Note: the PDK is modified. The flow below ran on IHP SG13G2 with a modified .lib file, in which the cells' delays, pin capacitances and power were randomly rescaled. The results are therefore not those of the original IHP SG13G2. The other PDK files (.lef, .gds, wire RC) are unchanged.

===== config.mk =====
export PLATFORM = ihp-sg13g2
export DESIGN_NAME = mem_stage_sram_ctrl
export DESIGN_NICKNAME = d
export VERILOG_FILES = /design/src/rtl/mem_stage_sram_ctrl.sv
export SDC_FILE = /design/constraint.sdc
export NUM_CORES = 1
export LEC_CHECK = 0
export BUFFER_PORTS_ARGS = -buffer_cell sg13g2_buf_4
export CAP_MARGIN = 20
export CORE_UTILIZATION = 27
export DETAILED_ROUTE_END_ITERATION = 7
export GPL_ROUTABILITY_DRIVEN = 1
export GPL_TIMING_DRIVEN = 0
export HOLD_SLACK_MARGIN = 0.15
export LIB_FILES = /design/modified/sg13g2_stdcell_typ_1p20V_25C.lib
export PLACE_DENSITY = 0.49
export SYNTH_ARGS = -nofsm -noshare
export SYNTH_HDL_FRONTEND = slang
export SYNTH_SLANG_ARGS = --single-unit

===== constraint.sdc =====
create_clock -name clk -period 2.7 [get_ports clk]
set_input_delay 0.135 -clock clk [delete_from_list [all_inputs] [get_ports clk]]
set_output_delay 0.135 -clock clk [all_outputs]
set_load 0.005 [all_outputs]

===== src/rtl/mem_stage_sram_ctrl.sv =====
// Memory-stage SRAM controller: splits each 32-bit load/store into two 16-bit SRAM phases.
// Optional macro SRAM_OOR_GUARD_EN rejects out-of-range addresses with a one-cycle err.
module mem_stage_sram_ctrl #(
  parameter logic [31:0] BASE_ADDR   = 32'd1024,
  parameter int unsigned WAIT_CYCLES = 2,
  parameter int unsigned SRAM_AW     = 18
) (
  input  logic               clk,
  input  logic               rst,
  input  logic               rd_en,
  input  logic               wr_en,
  input  logic [31:0]        address,
  input  logic [31:0]        write_data,
  output logic [31:0]        read_data,
  output logic               ready,
  output logic               err,
  output logic [SRAM_AW-1:0] sram_addr,
  output logic               sram_we_n,
  output logic [15:0]        sram_dq_out,
  output logic               sram_dq_oe,
  input  logic [15:0]        sram_dq_in
);

  typedef enum logic [1:0] {IDLE, LOW, HIGH, DONE} state_e;

  localparam logic [3:0] LastCnt = 4'(WAIT_CYCLES - 1);

  state_e             state_q, state_d;
  logic [3:0]         cnt_q, cnt_d;
  logic               wr_q, wr_d;
  logic [SRAM_AW-2:0] word_q, word_d;
  logic [31:0]        wd_q, wd_d;
  logic [31:0]        rdata_q, rdata_d;
  logic               oor_q, oor_d;
  logic [31:0]        off;
  logic               req;
  logic               oor_req;

  assign off = address - BASE_ADDR;
  assign req = rd_en | wr_en;

`ifdef SRAM_OOR_GUARD_EN
  assign oor_req = (address < BASE_ADDR) || ((off >> (SRAM_AW + 1)) != 32'd0);
`else
  assign oor_req = 1'b0;
`endif

  assign read_data = rdata_q;
  assign err       = (state_q == DONE) && oor_q;

  always_ff @(posedge clk) begin
    if (rst) begin
      state_q <= IDLE;
      cnt_q   <= '0;
      wr_q    <= 1'b0;
      word_q  <= '0;
      wd_q    <= '0;
      rdata_q <= '0;
      oor_q   <= 1'b0;
    end else begin
      state_q <= state_d;
      cnt_q   <= cnt_d;
      wr_q    <= wr_d;
      word_q  <= word_d;
      wd_q    <= wd_d;
      rdata_q <= rdata_d;
      oor_q   <= oor_d;
    end
  end

  always_comb begin
    state_d     = state_q;
    cnt_d       = cnt_q;
    wr_d        = wr_q;
    word_d      = word_q;
    wd_d        = wd_q;
    rdata_d     = rdata_q;
    oor_d       = oor_q;
    ready       = 1'b0;
    sram_addr   = '0;
    sram_we_n   = 1'b1;
    sram_dq_out = '0;
    sram_dq_oe  = 1'b0;

    case (state_q)
      IDLE: begin
        ready = ~req;
        if (req) begin
          // Write wins when both enables are high.
          wr_d   = wr_en;
          word_d = off[SRAM_AW:2];
          wd_d   = write_data;
          cnt_d  = '0;
          oor_d  = oor_req;
          if (oor_req) begin
            state_d = DONE;
            if (!wr_en) rdata_d = '0;
          end else begin
            state_d = LOW;
          end
        end
      end

      LOW: begin
        sram_addr = {word_q, 1'b0};
        if (wr_q) begin
          sram_we_n   = 1'b0;
          sram_dq_oe  = 1'b1;
          sram_dq_out = wd_q[15:0];
        end
        if (cnt_q == LastCnt) begin
          cnt_d   = '0;
          state_d = HIGH;
          if (!wr_q) rdata_d[15:0] = sram_dq_in;
        end else begin
          cnt_d = cnt_q + 4'd1;
        end
      end

      HIGH: begin
        sram_addr = {word_q, 1'b1};
        if (wr_q) begin
          sram_we_n   = 1'b0;
          sram_dq_oe  = 1'b1;
          sram_dq_out = wd_q[31:16];
        end
        if (cnt_q == LastCnt) begin
          cnt_d   = '0;
          state_d = DONE;
          if (!wr_q) rdata_d[31:16] = sram_dq_in;
        end else begin
          cnt_d = cnt_q + 4'd1;
        end
      end

      DONE: begin
        ready   = 1'b1;
        state_d = IDLE;
      end

      default: state_d = IDLE;
    endcase
  end

endmodule


===== ihp-sg13g2_excerpts/config.mk =====
# Some lines of ihp-sg13g2/config.mk
# The design's config.mk overrides what is set with ?=.
export DONT_USE_CELLS += \
sg13g2_lgcp_1 \
sg13g2_sighold \
sg13g2_slgcp_1 \
sg13g2_dfrbp_2
export MIN_ROUTING_LAYER    ?= Metal2
export MAX_ROUTING_LAYER    ?= Metal5

===== ihp-sg13g2_excerpts/tech.lef =====
# Some lines of ihp-sg13g2/lef/sg13g2_tech.lef
LAYER Metal1
  TYPE ROUTING ;
  DIRECTION HORIZONTAL ;
  PITCH 0.42 ;
  WIDTH 0.16 ;
END Metal1
LAYER Metal2
  TYPE ROUTING ;
  DIRECTION VERTICAL ;
  PITCH 0.48 ;
  WIDTH 0.20 ;
END Metal2
LAYER Metal3
  TYPE ROUTING ;
  DIRECTION HORIZONTAL ;
  PITCH 0.42 ;
  WIDTH 0.20 ;
END Metal3
LAYER Metal4
  TYPE ROUTING ;
  DIRECTION VERTICAL ;
  PITCH 0.48 ;
  WIDTH 0.20 ;
END Metal4
LAYER Metal5
  TYPE ROUTING ;
  DIRECTION HORIZONTAL ;
  PITCH 0.42 ;
  WIDTH 0.20 ;
END Metal5
# Some lines of ihp-sg13g2/lef/sg13g2_stdcell.lef
SITE CoreSite
  CLASS CORE ;
  SIZE 0.48 BY 3.78 ;
END CoreSite

===== ihp-sg13g2_excerpts/setRC.tcl =====
# Some lines of ihp-sg13g2/setRC.tcl
# kohm/um and pF/um, for estimates until the routed wires are extracted.
set_layer_rc -layer Metal2 -resistance 2.53519E-03 -capacitance 1.69121E-04
set_layer_rc -layer Metal3 -resistance 1.54329E-03 -capacitance 1.82832E-04
set_layer_rc -layer Metal4 -resistance 6.31424E-04 -capacitance 1.66454E-04
set_layer_rc -layer Metal5 -resistance 6.84051E-04 -capacitance 8.57431E-05
set_wire_rc -signal -resistance 2.07259E-03 -capacitance 1.73072E-04
set_wire_rc -clock -resistance 2.48603E-03 -capacitance 1.44812E-04

===== ihp-sg13g2_excerpts/modified/cells.lib =====
/* modified .lib: these are not the original PDK's values */
/* An excerpt, not the whole library; the values are the modified ones that the flow read. It holds,
   for a selection of cell families, the type with the most instances after synthesis of run 1. It
   also covers part of the worst setup path after synthesis of run 1. Delay tables are given for
   some arcs of that path, cut to the rows and columns near its slews and loads. Further tables are
   examples, with their first few index points only. Everything else is left out. */
/* /design/modified/sg13g2_stdcell_typ_1p20V_25C.lib (modified) */
library (sg13g2_stdcell_typ_1p20V_25C) {
  delay_model : table_lookup;
  capacitive_load_unit (1,pf);
  leakage_power_unit : "1pW";
  time_unit : "1ns";
  voltage_unit : "1V";
  nom_voltage : 1.2;
  power_lut_template (POWER_7x7ds1) {
    variable_1 : input_transition_time;
    variable_2 : total_output_net_capacitance;
  }
  lu_table_template (TIMING_DELAY_7x7ds1) {
    variable_1 : input_net_transition;
    variable_2 : total_output_net_capacitance;
  }
  power_lut_template (passive_POWER_7x1ds1) {
    variable_1 : input_transition_time;
  }
  cell (sg13g2_a21oi_1) {
    area : 9.072;
    cell_leakage_power : 180.874;
    pin (Y) {
      direction : "output";
      function : "!((A1*A2)+B1)";
      internal_power () {
        related_pin : "B1";
        rise_power (POWER_7x7ds1) {
          index_1 ("0.0186, 0.0966");
          index_2 ("0.001, 0.0234, 0.039");
          values ( \
            "0.00194021, 0.00232732, 0.00229161", \
            "0.00188878, 0.00211201, 0.00215356" \
          );
        }
      }
    }
    pin (A1) {
      direction : "input";
      capacitance : 0.00250155;
    }
    pin (A2) {
      direction : "input";
      capacitance : 0.00253108;
    }
    pin (B1) {
      direction : "input";
      capacitance : 0.00238898;
    }
  }
  cell (sg13g2_a21oi_2) {
    area : 14.5152;
    pin (Y) {
      direction : "output";
      function : "!((A1*A2)+B1)";
      timing () {
        related_pin : "A1";
        timing_sense : negative_unate;
        timing_type : combinational;
        cell_fall (TIMING_DELAY_7x7ds1) {
          index_1 ("0.0186, 0.0966, 0.174");
          index_2 ("0.001, 0.0468");
          values ( \
            "0.0425915, 0.157682", \
            "0.0751942, 0.207279", \
            "0.0951851, 0.250737" \
          );
        }
      }
    }
    pin (A1) {
      direction : "input";
      capacitance : 0.00482482;
    }
    pin (A2) {
      direction : "input";
      capacitance : 0.00504663;
    }
    pin (B1) {
      direction : "input";
      capacitance : 0.00468129;
    }
  }
  cell (sg13g2_and2_1) {
    area : 9.072;
    cell_leakage_power : 205.039;
    pin (X) {
      direction : "output";
      function : "(A*B)";
      timing () {
        related_pin : "A";
        timing_sense : positive_unate;
        timing_type : combinational;
        cell_rise (TIMING_DELAY_7x7ds1) {
          index_1 ("0.0186, 0.0966, 0.174");
          index_2 ("0.001, 0.0234, 0.039");
          values ( \
            "0.0497231, 0.101311, 0.134089", \
            "0.0738654, 0.126184, 0.158904", \
            "0.0897082, 0.142646, 0.175536" \
          );
        }
      }
    }
    pin (A) {
      direction : "input";
      capacitance : 0.00254256;
    }
    pin (B) {
      direction : "input";
      capacitance : 0.00253612;
    }
  }
  cell (sg13g2_buf_1) {
    area : 7.2576;
    cell_leakage_power : 182.023;
    pin (X) {
      direction : "output";
      function : "A";
    }
    pin (A) {
      direction : "input";
      capacitance : 0.00239919;
    }
  }
  cell (sg13g2_buf_16) {
    area : 45.36;
    pin (X) {
      direction : "output";
      function : "A";
      timing () {
        related_pin : "A";
        timing_sense : positive_unate;
        timing_type : combinational;
        cell_fall (TIMING_DELAY_7x7ds1) {
          index_1 ("0.0186, 0.0966");
          index_2 ("0.001, 0.3744, 0.624");
          values ( \
            "0.0669103, 0.137334, 0.175231", \
            "0.106166, 0.177961, 0.215765" \
          );
        }
      }
    }
    pin (A) {
      direction : "input";
      capacitance : 0.0180729;
    }
  }
  cell (sg13g2_buf_4) {
    area : 14.5152;
    pin (X) {
      direction : "output";
      function : "A";
      timing () {
        related_pin : "A";
        timing_sense : positive_unate;
        timing_type : combinational;
        cell_fall (TIMING_DELAY_7x7ds1) {
          index_1 ("0.0186, 0.0966, 0.174");
          index_2 ("0.001, 0.0936");
          values ( \
            "0.0661913, 0.134245", \
            "0.105836, 0.174958", \
            "0.131997, 0.20333" \
          );
        }
      }
    }
    pin (A) {
      direction : "input";
      capacitance : 0.00392428;
    }
  }
  cell (sg13g2_dfrbpq_1) {
    area : 48.9888;
    cell_leakage_power : 1296.71;
    pin (Q) {
      direction : "output";
      function : "IQ";
      timing () {
        related_pin : "CLK";
        timing_sense : non_unate;
        timing_type : rising_edge;
        cell_rise (TIMING_DELAY_7x7ds1) {
          index_1 ("0.0186, 0.0966, 0.174");
          index_2 ("0.0234, 0.039");
          values ( \
            "0.210478, 0.251628", \
            "0.246717, 0.287977", \
            "0.270987, 0.312237" \
          );
        }
      }
    }
    pin (CLK) {
      direction : "input";
      capacitance : 0.00229883;
      internal_power () {
        rise_power (passive_POWER_7x1ds1) {
          index_1 ("0.0186, 0.0966, 0.174");
          values ( \
            "0.00839557, 0.00810198, 0.00812204" \
          );
        }
      }
    }
    pin (D) {
      direction : "input";
      capacitance : 0.00117828;
    }
    pin (RESET_B) {
      direction : "input";
      capacitance : 0.00422193;
    }
    ff (IQ,IQN) {
      clear : "RESET_B'";
      clocked_on : "CLK";
      next_state : "D";
    }
  }
  cell (sg13g2_inv_1) {
    area : 5.4432;
    cell_leakage_power : 102.695;
    pin (Y) {
      direction : "output";
      function : "!(A)";
      timing () {
        related_pin : "A";
        timing_sense : negative_unate;
        timing_type : combinational;
        cell_rise (TIMING_DELAY_7x7ds1) {
          index_1 ("0.0186, 0.0966");
          index_2 ("0.001, 0.0234");
          values ( \
            "0.0143953, 0.0594278", \
            "0.0278834, 0.0891653" \
          );
        }
      }
    }
    pin (A) {
      direction : "input";
      capacitance : 0.00263805;
    }
  }
  cell (sg13g2_mux2_1) {
    area : 18.144;
    cell_leakage_power : 431.093;
    pin (X) {
      direction : "output";
      function : "(!S*A0)+(S*A1)";
      timing () {
        related_pin : "A0";
        timing_sense : positive_unate;
        timing_type : combinational;
        cell_rise (TIMING_DELAY_7x7ds1) {
          index_1 ("0.0186, 0.0966, 0.174");
          index_2 ("0.001, 0.0234, 0.039");
          values ( \
            "0.0762072, 0.144328, 0.187146", \
            "0.110464, 0.178905, 0.221816", \
            "0.133775, 0.203078, 0.246127" \
          );
        }
      }
    }
    pin (A0) {
      direction : "input";
      capacitance : 0.00233566;
    }
    pin (A1) {
      direction : "input";
      capacitance : 0.00242307;
    }
    pin (S) {
      direction : "input";
      capacitance : 0.00424226;
    }
  }
  cell (sg13g2_nand2_1) {
    area : 7.2576;
    cell_leakage_power : 118.619;
    pin (Y) {
      direction : "output";
      function : "!(A*B)";
      internal_power () {
        related_pin : "B";
        rise_power (POWER_7x7ds1) {
          index_1 ("0.0186, 0.0966, 0.174");
          index_2 ("0.001, 0.0234, 0.039");
          values ( \
            "0.00170715, 0.00183627, 0.00181467", \
            "0.00157364, 0.00171714, 0.00172169", \
            "0.00167546, 0.00166317, 0.00169565" \
          );
        }
      }
    }
    pin (A) {
      direction : "input";
      capacitance : 0.00331882;
    }
    pin (B) {
      direction : "input";
      capacitance : 0.00342484;
    }
  }
  cell (sg13g2_nand2_2) {
    area : 10.8864;
    pin (Y) {
      direction : "output";
      function : "!(A*B)";
      timing () {
        related_pin : "B";
        timing_sense : negative_unate;
        timing_type : combinational;
        cell_rise (TIMING_DELAY_7x7ds1) {
          index_1 ("0.0186, 0.0966");
          index_2 ("0.001, 0.0468, 0.078");
          values ( \
            "0.0302736, 0.111099, 0.164554", \
            "0.0599904, 0.16421, 0.219297" \
          );
        }
      }
    }
    pin (A) {
      direction : "input";
      capacitance : 0.00643036;
    }
    pin (B) {
      direction : "input";
      capacitance : 0.0065701;
    }
  }
  cell (sg13g2_nand4_1) {
    area : 10.8864;
    pin (Y) {
      direction : "output";
      function : "!(A*B*C*D)";
      timing () {
        related_pin : "B";
        timing_sense : negative_unate;
        timing_type : combinational;
        cell_fall (TIMING_DELAY_7x7ds1) {
          index_1 ("0.0186, 0.0966, 0.174, 0.3294");
          index_2 ("0.001, 0.0234, 0.039");
          values ( \
            "0.0876045, 0.306514, 0.456984", \
            "0.119439, 0.345907, 0.497116", \
            "0.142109, 0.383262, 0.535583", \
            "0.174867, 0.451198, 0.609877" \
          );
        }
      }
    }
    pin (A) {
      direction : "input";
      capacitance : 0.00330168;
    }
    pin (B) {
      direction : "input";
      capacitance : 0.00346189;
    }
    pin (C) {
      direction : "input";
      capacitance : 0.00348343;
    }
    pin (D) {
      direction : "input";
      capacitance : 0.00344924;
    }
  }
  cell (sg13g2_nor2_1) {
    area : 7.2576;
    cell_leakage_power : 116.922;
    pin (Y) {
      direction : "output";
      function : "!(A+B)";
    }
    pin (A) {
      direction : "input";
      capacitance : 0.00304068;
    }
    pin (B) {
      direction : "input";
      capacitance : 0.00291906;
    }
  }
  cell (sg13g2_nor2b_2) {
    area : 12.7008;
    pin (Y) {
      direction : "output";
      function : "!(A+!B_N)";
      timing () {
        related_pin : "B_N";
        timing_sense : positive_unate;
        timing_type : combinational;
        cell_rise (TIMING_DELAY_7x7ds1) {
          index_1 ("0.0186, 0.0966, 0.174");
          index_2 ("0.001, 0.0468");
          values ( \
            "0.0659881, 0.179745", \
            "0.0979306, 0.211787", \
            "0.119137, 0.233659" \
          );
        }
      }
    }
    pin (A) {
      direction : "input";
      capacitance : 0.00567165;
    }
    pin (B_N) {
      direction : "input";
      capacitance : 0.00268047;
    }
  }
  cell (sg13g2_o21ai_1) {
    area : 9.072;
    cell_leakage_power : 151.968;
    pin (Y) {
      direction : "output";
      function : "!((A1+A2)*B1)";
      timing () {
        related_pin : "A1";
        timing_sense : negative_unate;
        timing_type : combinational;
        cell_rise (TIMING_DELAY_7x7ds1) {
          index_1 ("0.0186, 0.0966, 0.174");
          index_2 ("0.001, 0.0234, 0.039");
          values ( \
            "0.0461206, 0.154303, 0.228379", \
            "0.0657903, 0.176662, 0.250934", \
            "0.07858, 0.195798, 0.270341" \
          );
        }
      }
    }
    pin (A1) {
      direction : "input";
      capacitance : 0.00313554;
    }
    pin (A2) {
      direction : "input";
      capacitance : 0.00310676;
    }
    pin (B1) {
      direction : "input";
      capacitance : 0.00298496;
    }
  }
  cell (sg13g2_or2_1) {
    area : 9.072;
    cell_leakage_power : 272.301;
    pin (X) {
      direction : "output";
      function : "(A+B)";
      timing () {
        related_pin : "A";
        timing_sense : positive_unate;
        timing_type : combinational;
        cell_rise (TIMING_DELAY_7x7ds1) {
          index_1 ("0.0186, 0.0966");
          index_2 ("0.001, 0.0234, 0.039");
          values ( \
            "0.0383294, 0.0831919, 0.112726", \
            "0.0636007, 0.108819, 0.13839" \
          );
        }
      }
    }
    pin (A) {
      direction : "input";
      capacitance : 0.00244406;
    }
    pin (B) {
      direction : "input";
      capacitance : 0.00227415;
    }
  }
  cell (sg13g2_tiehi) {
    area : 7.2576;
    cell_leakage_power : 100.454;
    pin (L_HI) {
      direction : "output";
      function : "1";
    }
  }
  cell (sg13g2_xor2_1) {
    area : 14.5152;
    cell_leakage_power : 264.288;
    pin (X) {
      direction : "output";
      function : "(A^B)";
      timing () {
        related_pin : "A";
        timing_sense : non_unate;
        timing_type : combinational;
        cell_rise (TIMING_DELAY_7x7ds1) {
          index_1 ("0.0186, 0.0966, 0.174");
          index_2 ("0.001, 0.0234, 0.039");
          values ( \
            "0.0634243, 0.20592, 0.303516", \
            "0.0943268, 0.241668, 0.339581", \
            "0.113238, 0.27176, 0.370493" \
          );
        }
      }
    }
    pin (A) {
      direction : "input";
      capacitance : 0.00672197;
    }
    pin (B) {
      direction : "input";
      capacitance : 0.00600866;
    }
  }
}

(results with the modified .lib)
== Cells and area after synthesis of run 1, for the excerpt's cell types ==
{| class="wikitable"
|+ Instances and area
! cell !! count !! area (µm²)
|-
| nand2_1 || 140 || 1016.1
|-
| dfrbpq_1 || 88 || 4311.0
|-
| a21oi_1 || 74 || 671.3
|-
| nor2_1 || 23 || 166.9
|-
| and2_1 || 19 || 172.4
|-
| buf_1 || 13 || 94.3
|-
| a21oi_2 || 10 || 145.2
|-
| nand2_2 || 10 || 108.9
|-
| o21ai_1 || 10 || 90.7
|-
| buf_4 || 7 || 101.6
|-
| xor2_1 || 5 || 72.6
|-
| nor2b_2 || 4 || 50.8
|-
| nand4_1 || 4 || 43.5
|-
| inv_1 || 3 || 16.3
|-
| or2_1 || 2 || 18.1
|-
| buf_16 || 1 || 45.4
|-
| mux2_1 || 1 || 18.1
|-
| tiehi || 1 || 7.3
|-
| types not in the excerpt (15) || 54 || 661.6
|-
| all cells || 469 || 7812.2
|}

== Cell delays on the worst setup path before layout of run 1 ==
OpenSTA, ideal clock, no wires.

* Path kind: reg2reg
* Launch clock arrival: 0.0000 ns

{| class="wikitable"
|+ Arc by arc
! cell !! timing arc !! transitions !! input transition (ns) !! fanout !! output load (pF) !! cell delay (ns) !! output arrival (ns)
|-
| dfrbpq_1 || CLK->Q || rise->rise || 0.0000 || 7 || 0.0255 || 0.2073 || 0.2073
|-
| nor2b_2 || B_N->Y || rise->rise || 0.1058 || 10 || 0.0270 || 0.1651 || 0.3724
|-
| nand4_1 || B->Y || rise->fall || 0.1121 || 1 || 0.0038 || 0.1522 || 0.5246
|-
| buf_4 || A->X || fall->fall || 0.1094 || 7 || 0.0375 || 0.1376 || 0.6622
|-
| buf_16 || A->X || fall->fall || 0.0482 || 10 || 0.0630 || 0.0936 || 0.7557
|-
| nand2_2 || B->Y || fall->rise || 0.0303 || 1 || 0.0048 || 0.0417 || 0.7974
|-
| a21oi_2 || A1->Y || rise->fall || 0.0311 || 1 || 0.0012 || 0.0483 || 0.8457
|}

* Arrival: 0.8457 ns
* Data required time: 2.5736 ns
* Setup slack: 1.7279 ns

(results with the modified .lib)
==> impl_metrics.tcl, run 1 <==
set metrics [dict create \
    grt_pass1_wl_um 30800 \
    yosys.area_share.simple_pct 22.4 \
    violations "max-fanout violations" \
    gp_congestion 0.530 \
    cts_tree "built" \
    tns_ps 0 \
    finalHoldViolations 0 \
    cts.htree.levels 4 \
    hold_path.class "register to register" \
    synthMuxAreaShare_pct 0.232 \
    hold_ws_ps 293 \
    core-area_mm2 0.0282 \
    synthToLayoutAreaGrowth_pct 62.2 \
    yosys.cell_types.count 33 \
    startpoint "state_q[1]$_SDFFE_PP0P_" \
    arrival_ps 2100 \
    clk_latency_ps 330 \
    die_area_mm2 0.0421 \
    gr-total-overflow 0 \
    rrSetupSlack_ps 810 \
    finClkSkew_ps 4.37 \
    grt_max_degree 17 \
    critPathBufInv 5 \
    final_cells 823 \
    fmax_mhz 529 \
    path_cells "nor2_1 > nor2b_2 > buf_8 > buf_1 > buf_4 > buf_1 > o21ai_1 > a21oi_1 > dlygate4sd3_1" \
    regArea_mm2 0.00431 \
    slowest_stage "dlygate4sd3_1" \
    viasPerCell 4.93 \
    wl_per_cell_um 24.4 \
    crit_type "register to register" \
    drc 0 \
    synthesis.area_mm2 0.00781 \
    cp_top_family "buffers and inverters" \
    antenna_left 0 \
    final_cell_mix "buf_4 (143), nand2_1 (140), dfrbpq_1 (88), tiehi (88), dlygate4sd3_1 (75)" \
    antenna_found_initial 0 \
    cp-start-kind "register" \
    slew_headroom_pct 88.4 \
    reg2regPathDepth 9 \
    min_path_cells 2 \
    clkTransAtPathRegs_ps 30 \
    cts_resized 0 \
    fp.dieH_um 205 \
    rsz0062_at_grt "no" \
    fin_ws_ps 810 \
    port_buffers 136 \
    clock-sinks 88 \
    worstPathMaxFanout 8 \
    drv_fanout 1 \
    synth-seq-area-share_pct 55.2 \
    start_util_pct 27.7 \
    syn_inst 469 \
    multi_input_area_mm2 0.00301 \
    worstHoldStart "word_q[14]$_SDFFE_PP0P_" \
    synth_compound_area_share_pct 14.1 \
    clockBufferDepth 2 \
    cpMostUsedCell "buf_1" \
    slowest_delay_ps 400 \
    synth_comb_area_leader "simple AND/OR/NAND/NOR gates" \
    antenna_cells 0 \
    numCtsBuffers 17 \
    worst_ep_required_time_ps 2910 \
    worst_pin_slew_ps 290 \
    placed_cells 723 \
    finalCritPeriodShare_pct 70.0 \
    yosysWarnings 1 \
    cellLeakagePower_uw 1.86 \
    r2r_start "state_q[1]$_SDFFE_PP0P_" \
    dp_slack_ps 1090 \
    cp_num_cells 9 \
    ys_ff_latch 88 \
    drt_pass1_iterations 4 \
    setup_violations 0 \
    routed_wl_um 20100 \
    finalMaxSlewViolations 0 \
    synth_xor_area_share_pct 1.67 \
    grt_pass1_vias 4496 \
    rows 44 \
    drt_iter0_markers 120 \
    drive_above_1_share_pct 24.5 \
    peakVddDrop_uv 10600 \
    critPathCaptureType "register" \
    drv_cap 0 \
    clockRootBuffer "buf_8" \
    status "finished with violations" \
    io_pins 154 \
    syn_avg_cell_area_um2 16.7 \
    fin_crit_ps 1890 \
    die_x_um 205 \
    power_density_mw_per_mm2 214 \
    num_vias 4055 \
    tap_cells 0 \
    hpwl_um 15900 \
    fillers 1714 \
    layout_commonest_cell "buf_4" \
    fin_util_pct 45.0 \
    grtUsageTotal_pct 6.56 \
    nNetsFinal 901 \
]
[flip-flops by register name, indices dropped and copies added, names as in the netlist]
name and cells:
read_data 32, wd_q 32, wr_q 1, word_q 17
cnt_q 4, state_q 2
[path summary, 6_finish.rpt]
| check | endpoint |
|---|---|
| worst max-delay path | word_q[10]$_SDFFE_PP0P_ |
| worst min-delay path | word_q[14]$_SDFFE_PP0P_ |
| worst max register to register | word_q[10]$_SDFFE_PP0P_ |
| worst min register to register | word_q[14]$_SDFFE_PP0P_ |
[metal layers]
layer   GRT usage, %  wire [µm]  vias to the layer above
Metal1             -          -                     2235
Metal2          15.7      10700                     1800
Metal3          10.9       9290                       20
Metal4        0.0634        108                        0
Metal5             0          0                        -
[timing repair]
action                                 CTS  global route
setup buffers                            0             0
hold buffers                            75             0
endpoints found under the hold margin   83             0
[power by group]
group          internal, µW  switching (µW)
Clock                   526             410
Sequential             1410            29.5
Combinational           144             190
Total                  2080             629
[cell families after synthesis]
kind of cell | Yosys count
flip-flops | 88
other | 2
multiplexers | 1
AO/OA/AOI/OAI | 112
AND/OR/NAND/NOR | 218
buffers and inverters | 39
XOR/XNOR | 9
[cell usage after synthesis, drive strengths merged]
library cell	number	area (µm²)
xnor2	4	58.1
and4	2	29.0
nor2b	6	68.9
or2	2	18.1
o21ai	10	90.7
tielo	1	7.26
nor2	24	178
inv	3	16.3
buf	36	464
xor2	5	72.6
nor4	2	32.7
a21o	1	12.7
nand2b	2	18.1
a22oi	17	184
mux2	1	18.1
and2	19	172
dfrbpq	88	4310
nand4	4	43.5
nand3	2	18.1
tiehi	1	7.26
nand3b	1	12.7
nor3	4	36.3
a21oi	84	816
nand2	150	1120
[per-stage QoR]
stage	cell area [µm²]	power (µW)
2_1_floorplan	8440	1600
5_1_grt	12700	2840
4_1_cts	12700	2750
3_3_place_gp	10400	1730
6_report	12700	2720
3_5_place_dp	10600	1750
[worst register-to-register path, stage delays in order, from the launching register on]
cell and delay, ps:
dfrbpq_1 220, nor2_1 130, nor2b_2 150, buf_8 100
buf_1 220, buf_4 190, buf_1 220, o21ai_1 70
a21oi_1 80, dlygate4sd3_1 400
[final cells by class]
cell class | instances | share of cell area (%)
buffer | 36 | 3.66
tie | 89 | 5.10
inverter | 3 | 0.129
sequential | 88 | 34.0
clock buffer | 25 | 6.37
multi-input combinational | 340 | 23.7
timing repair buffer | 242 | 27.0
Power figures use the tool's default switching activity.
==> run 2, diff against run 1 <==
ABC_AREA = 1   (was default)
PLACE_DENSITY = 0.51   (was 0.49)
clock period = 1.51 ns   (was 2.7 ns; I/O delays follow)
(results with the modified .lib)
==> run 2 against run 1 <==
Net effect: the flow still finishes with violations (max-fanout violations); setup slack worse by 710 ps; first-iteration DRC count is 31% higher; non-clock buffer count is 2 higher; flip-flop and latch count stayed put; global-route usage is 0.18 points higher; cell area is 0.41% lower; sequential power is 85% higher; critical path depth is 2 lower; synthesized cell count is 2.6% lower; sequential share of layout area is 0.16 points higher; critical endpoint is now ready.
==> impl_metrics.tcl, run 2 <==
set metrics [dict create \
    regArea_mm2 0.00431 \
    dp_slack_ps -3.57 \
    synth.top_cell.area_share_pct 56.5 \
    tns_ps 0 \
    violations "max-fanout violations" \
    routed_wl_um 20000 \
    clk_latency_ps 330 \
    synthesis.area_mm2 0.00763 \
    viasPerCell 4.95 \
    synth_common_cells "o21ai_1 (89), dfrbpq_1 (88), inv_1 (69)" \
    hpwl_um 15700 \
    fin_util_pct 45.3 \
    crit_type "input port to output port" \
    port_buffers 137 \
    power_uw 4970 \
    fp.dieH_um 203 \
    slew_headroom_pct 89.9 \
    pwr-share-seq_pct 53.5 \
    cts_tree "built" \
    p_switching_uw 1160 \
    critPathCaptureType "output port" \
    yosysTopAreaCell "dfrbpq_1" \
    core-area_mm2 0.0279 \
    min_path_cells 2 \
    synthToLayoutAreaGrowth_pct 65.5 \
    die_x_um 203 \
    finalHoldViolations 0 \
    yosys.cell_types.count 23 \
    io_pins 154 \
    reg2regPathDepth 9 \
    syn_inst 457 \
    multi_input_area_mm2 0.00259 \
    hold_path.class "register to register" \
    synth-seq-area-share_pct 56.5 \
    drv_cap 0 \
    final_cells 817 \
    grt_pass1_vias 4512 \
    rsz0062_at_grt "no" \
    final_cell_mix "buf_4 (138), o21ai_1 (89), tiehi (88)" \
    arrival_ps 1340 \
    fillers 1662 \
    setup_violations 0 \
    finClkSkew_ps 1.81 \
    finalMaxSlewViolations 0 \
    clock_power_share_pct 33.3 \
    placed_cells 714 \
    start_util_pct 27.4 \
    finalCritPeriodShare_pct 93.5 \
    drt_pass1_iterations 4 \
    rows 44 \
    clockBufferDepth 2 \
    synthFlopType "dfrbpq_1" \
    power_density_mw_per_mm2 394 \
    layout_commonest_cell "buf_4" \
    yosysMostFrequentCell "o21ai_1" \
    cellLeakagePower_uw 1.85 \
    worst_pin_slew_ps 253 \
    antenna_found_initial 0 \
    numCtsBuffers 17 \
    clockRootBuffer "buf_8" \
    fin_crit_ps 1410 \
    fin_ws_ps 97.6 \
    antenna_cells 0 \
    clock-sinks 88 \
    comb_power_share_pct 13.2 \
    grt_pass1_wl_um 31100 \
    fmax_mhz 708 \
    clkTransAtPathRegs_ps 30 \
    gp_congestion 0.555 \
    worstPathMaxFanout 3 \
    gr-total-overflow 0 \
    cp-start-kind "input port" \
    ys_ff_latch 88 \
    grtUsageTotal_pct 6.74 \
    grt_max_degree 17 \
    drc 0 \
    internal_power_uw 3810 \
    synth_area_leaders "dfrbpq_1 (57%), o21ai_1 (11%), a21oi_1 (6.8%)" \
    nNetsFinal 895 \
    peakVddDrop_uv 8310 \
    cts.htree.levels 4 \
    swShare_pct 23.4 \
    antenna_left 0 \
    drt_iter0_markers 157 \
    wl_per_cell_um 24.4 \
    drv_fanout 1 \
    syn_avg_cell_area_um2 16.7 \
    tap_cells 0 \
    die_area_mm2 0.0412 \
    status "finished with violations" \
    worst_ep_required_time_ps 1430 \
    drive_above_1_share_pct 25.7 \
    yosysWarnings 1 \
    num_vias 4044 \
]
[run 2: cell types whose count changed in the layout (fill, tap and decap cells not counted), sizes merged, moves of 3 or more]
cell / delta
o21ai: +79
inv: +68
buf: +3
and2: -17
xor2: -4
nand2: -147
nand4: -4
nor2: +19
nor2b: +5
[run 2: cell type report]
type	count	share of cell area [%]
sequential	88	34.2
multi-input combinational	264	20.5
inverter	71	3.09
clock buffer	25	6.40
timing repair buffer	249	28.1
buffer	31	2.62
tie	89	5.12
[run 2: routing by layer]
layer	wire, µm	global-route usage [%]
Metal3	9250	11.1
Metal4	103	0
Metal2	10600	16.4
Metal5	0	0
[run 2: power by group through the flow]
stage / combinational (µW) / sequential [µW] / clock, µW
after floorplan: 285 / 2660 / 0
after global placement: 532 / 2680 / 0
after detailed placement: 567 / 2680 / 0
after CTS: 653 / 2660 / 1710
after global routing: 752 / 2670 / 1810
final: 659 / 2660 / 1650
[run 2: kinds of logic (layout without fill, tap and decap cells)]
kind of cell           count (synthesis)  count (layout)  synth area share [%]
XOR/XNOR                               4               4                 0.761
flip-flops                            88              88                  56.5
AO/OA/AOI/OAI                        191             191                  25.1
other                                  2              89                 0.190
buffers and inverters                103             376                  9.52
AND/OR/NAND/NOR                       69              69                  7.88
[run 2: path summary, 6_finish.rpt]
path | end | startpoint | slack [ps]
worst max-delay path | ready | wr_en | 100
worst min-delay path | word_q[2]$_SDFFE_PP0P_ | word_q[2]$_SDFFE_PP0P_ | 270
worst max register to register | read_data[27]$_SDFFE_PP0P_ | cnt_q[0]$_SDFFE_PP0P_ | 220
worst min register to register | word_q[2]$_SDFFE_PP0P_ | word_q[2]$_SDFFE_PP0P_ | 270
[run 2: worst max-delay path, cell delays in order]
cell           delay [ps]
dlygate4sd3_1         390
buf_4                  90
nor2_1                 80
dlygate4sd3_1         410
inv_1                  30
a21oi_2               120
buf_4                 140
[run 2: repair_timing]
item	4_1_cts	5_1_grt
setup buffers	0	5
endpoints found under the hold margin	85	0
gates cloned	0	0
setup endpoints to repair	26	38
pin swaps	0	5
hold buffers	74	0
resized for setup	10	5
[run 2: metrics by stage]
step / cell area (µm²) / hold slack, ps
after floorplan: 8260 / 125
after global placement: 10200 / 229
after detailed placement: 10500 / 234
after CTS: 12500 / 274
after global routing: 12600 / 280
final: 12600 / 268
==> run 3, diff against run 2 <==
CORE_UTILIZATION = 35   (was 27)
PLACE_DENSITY = 0.62   (was 0.51)
RECOVER_POWER = 25   (was default)
(results with the modified .lib)
==> run 3 against run 2 <==
Net effect: the flow still finishes with violations (max-fanout violations); die area fell by 19%; hold slack got worse by 0.62 ps; total power fell by 0.53%; cell count did not move; cell area fell by 0.11%; first-iteration DRC count rose by 85%; maximum frequency fell by 0.94%; sequential power barely moved; setup slack got worse by 13 ps; register-to-register slack got worse by 90 ps; sequential share of layout area barely moved; critical endpoint unchanged; largest power group unchanged.
==> impl_metrics.tcl, run 3 (synthesis gave the netlist of run 2 again) <==
set metrics [dict create \
    status "finished with violations" \
    violations "max-fanout violations" \
    numCtsBuffers 17 \
    dp_slack_ps 41.0 \
    slew_headroom_pct 86.6 \
    grt_pass1_wl_um 29400 \
    slowest_stage "dlygate4sd3_1" \
    arrival_ps 1350 \
    finClkSkew_ps 13.3 \
    finalHoldViolations 0 \
    start_util_pct 36.1 \
    cts_tree "built" \
    gp_congestion 0.560 \
    grt_pass1_vias 4470 \
    io_pins 154 \
    antenna_found_initial 0 \
    clockRootBuffer "buf_8" \
    core-area_mm2 0.0211 \
    drv_fanout 1 \
    drv_cap 0 \
    clkTransAtPathRegs_ps 30 \
    placed_area_mm2 0.0105 \
    crit_type "input port to output port" \
    cts.htree.levels 4 \
    peakVddDrop_uv 3050 \
    die_area_mm2 0.0333 \
    fmax_mhz 701 \
    fp.dieH_um 183 \
    drc 0 \
    critPathCaptureType "output port" \
    nNetsFinal 895 \
    port_buffers 137 \
    clock-sinks 88 \
    synthToLayoutAreaGrowth_pct 65.3 \
    drive_above_1_share_pct 21.2 \
    die_x_um 183 \
    antenna_cells 0 \
    viasPerCell 5.01 \
    final_cell_area_mm2 0.0126 \
    worst_ep_required_time_ps 1430 \
    hold_path.class "input port to register" \
    worst_pin_slew_ps 337 \
    cellLeakagePower_uw 1.12 \
    grt_max_degree 17 \
    fin_util_pct 59.8 \
    cp_top_family "buffers and inverters" \
    critPathBufInv 5 \
    path_cells "dlygate4sd3_1 > buf_4 > nor2_1 > dlygate4sd3_1 > inv_1 > a21oi_1 > buf_4" \
    rows 38 \
    hpwl_um 14800 \
    wl_per_cell_um 23.3 \
    layout_commonest_cell "buf_4" \
    clockBufferDepth 2 \
    drt_pass1_iterations 4 \
    power_density_mw_per_mm2 392 \
    routed_wl_um 19000 \
    antenna_left 0 \
    setup_violations 0 \
    num_vias 4092 \
    finalCritPeriodShare_pct 94.4 \
    finalMaxSlewViolations 0 \
    clk_latency_ps 330 \
    worstPathMaxFanout 3 \
    slowest_delay_ps 400 \
    fin_ws_ps 84.2 \
    drt_iter0_markers 291 \
    tap_cells 0 \
    final_cell_mix "buf_4 (105), o21ai_1 (89), dfrbpq_1 (88), tiehi (88), dlygate4sd3_1 (76)" \
    gr-total-overflow 0 \
    fin_crit_ps 1430 \
    grtUsageTotal_pct 7.79 \
    cp-start-kind "input port" \
]
## run 3: changes by cell type in the layout (fill, tap and decap cells not counted), sizes merged
| cell | previous run | this run |
|---|---|---|
| buf | 231 | 197 |
| dlygate4sd2 | 0 | 32 |
| dlygate4sd3 | 74 | 76 |
## run 3: final timing paths
kind / slack [ps] / startpoint / end / cells after the start
min reg2reg: 270 / word_q[5]$_SDFFE_PP0P_ / word_q[5]$_SDFFE_PP0P_ / 2
max reg2reg: 130 / cnt_q[0]$_SDFFE_PP0P_ / read_data[9]$_SDFFE_PP0P_ / 7
max: 80 / rd_en / ready / 7
min: 270 / wr_en / word_q[8]$_SDFFE_PP0P_ / 7
## run 3: per-layer routing
metal	wire length [µm]	vias to the layer above	part of all wire, %	GRT usage, %
Metal1	-	2218	-	-
Metal2	10300	1810	54	19.6
Metal3	8440	64	44	12.3
Metal4	293	0	1.5	0.0269
Metal5	0	-	0	0
## run 3: layout make-up
type | instances | area, µm²
buffer | 31 | 328
clock buffer | 25 | 807
fill | 1105 | 8490
inverter | 71 | 390
multi-input combinational | 264 | 2580
sequential | 88 | 4310
tie | 89 | 646
timing repair buffer | 249 | 3540
## run 3: through the flow
stage	TNS, ps	instances	total power [µW]	hold WS (ps)
final	0	817	4940	268
after CTS	0	814	4990	232
after global placement	0	681	3190	227
after detailed placement	0	714	3230	228
after global routing	-0.0694	817	5170	274
after floorplan	0	544	2940	125
## run 3: tightest hold or removal path, delay by kind of cell
family,cells,cell delay (ps)
AND/OR/NAND/NOR,2,110
AO/OA/AOI/OAI,2,110
buffers and inverters,3,260
## run 3: timing repair
| item | 4_1_cts | 5_1_grt |
|---|---|---|
| pin swaps | 0 | 2 |
| gates resized for setup | 9 | 4 |
| setup buffers | 0 | 3 |
| hold buffers | 76 | 0 |
| endpoints found under the setup margin | 26 | 19 |
| endpoints found under the hold margin | 86 | 0 |
## run 3: report_power, final
part	internal [µW]	switching, µW	total, µW
registers	2590	65.8	2660
clock network	940	698	1640
logic	272	378	650
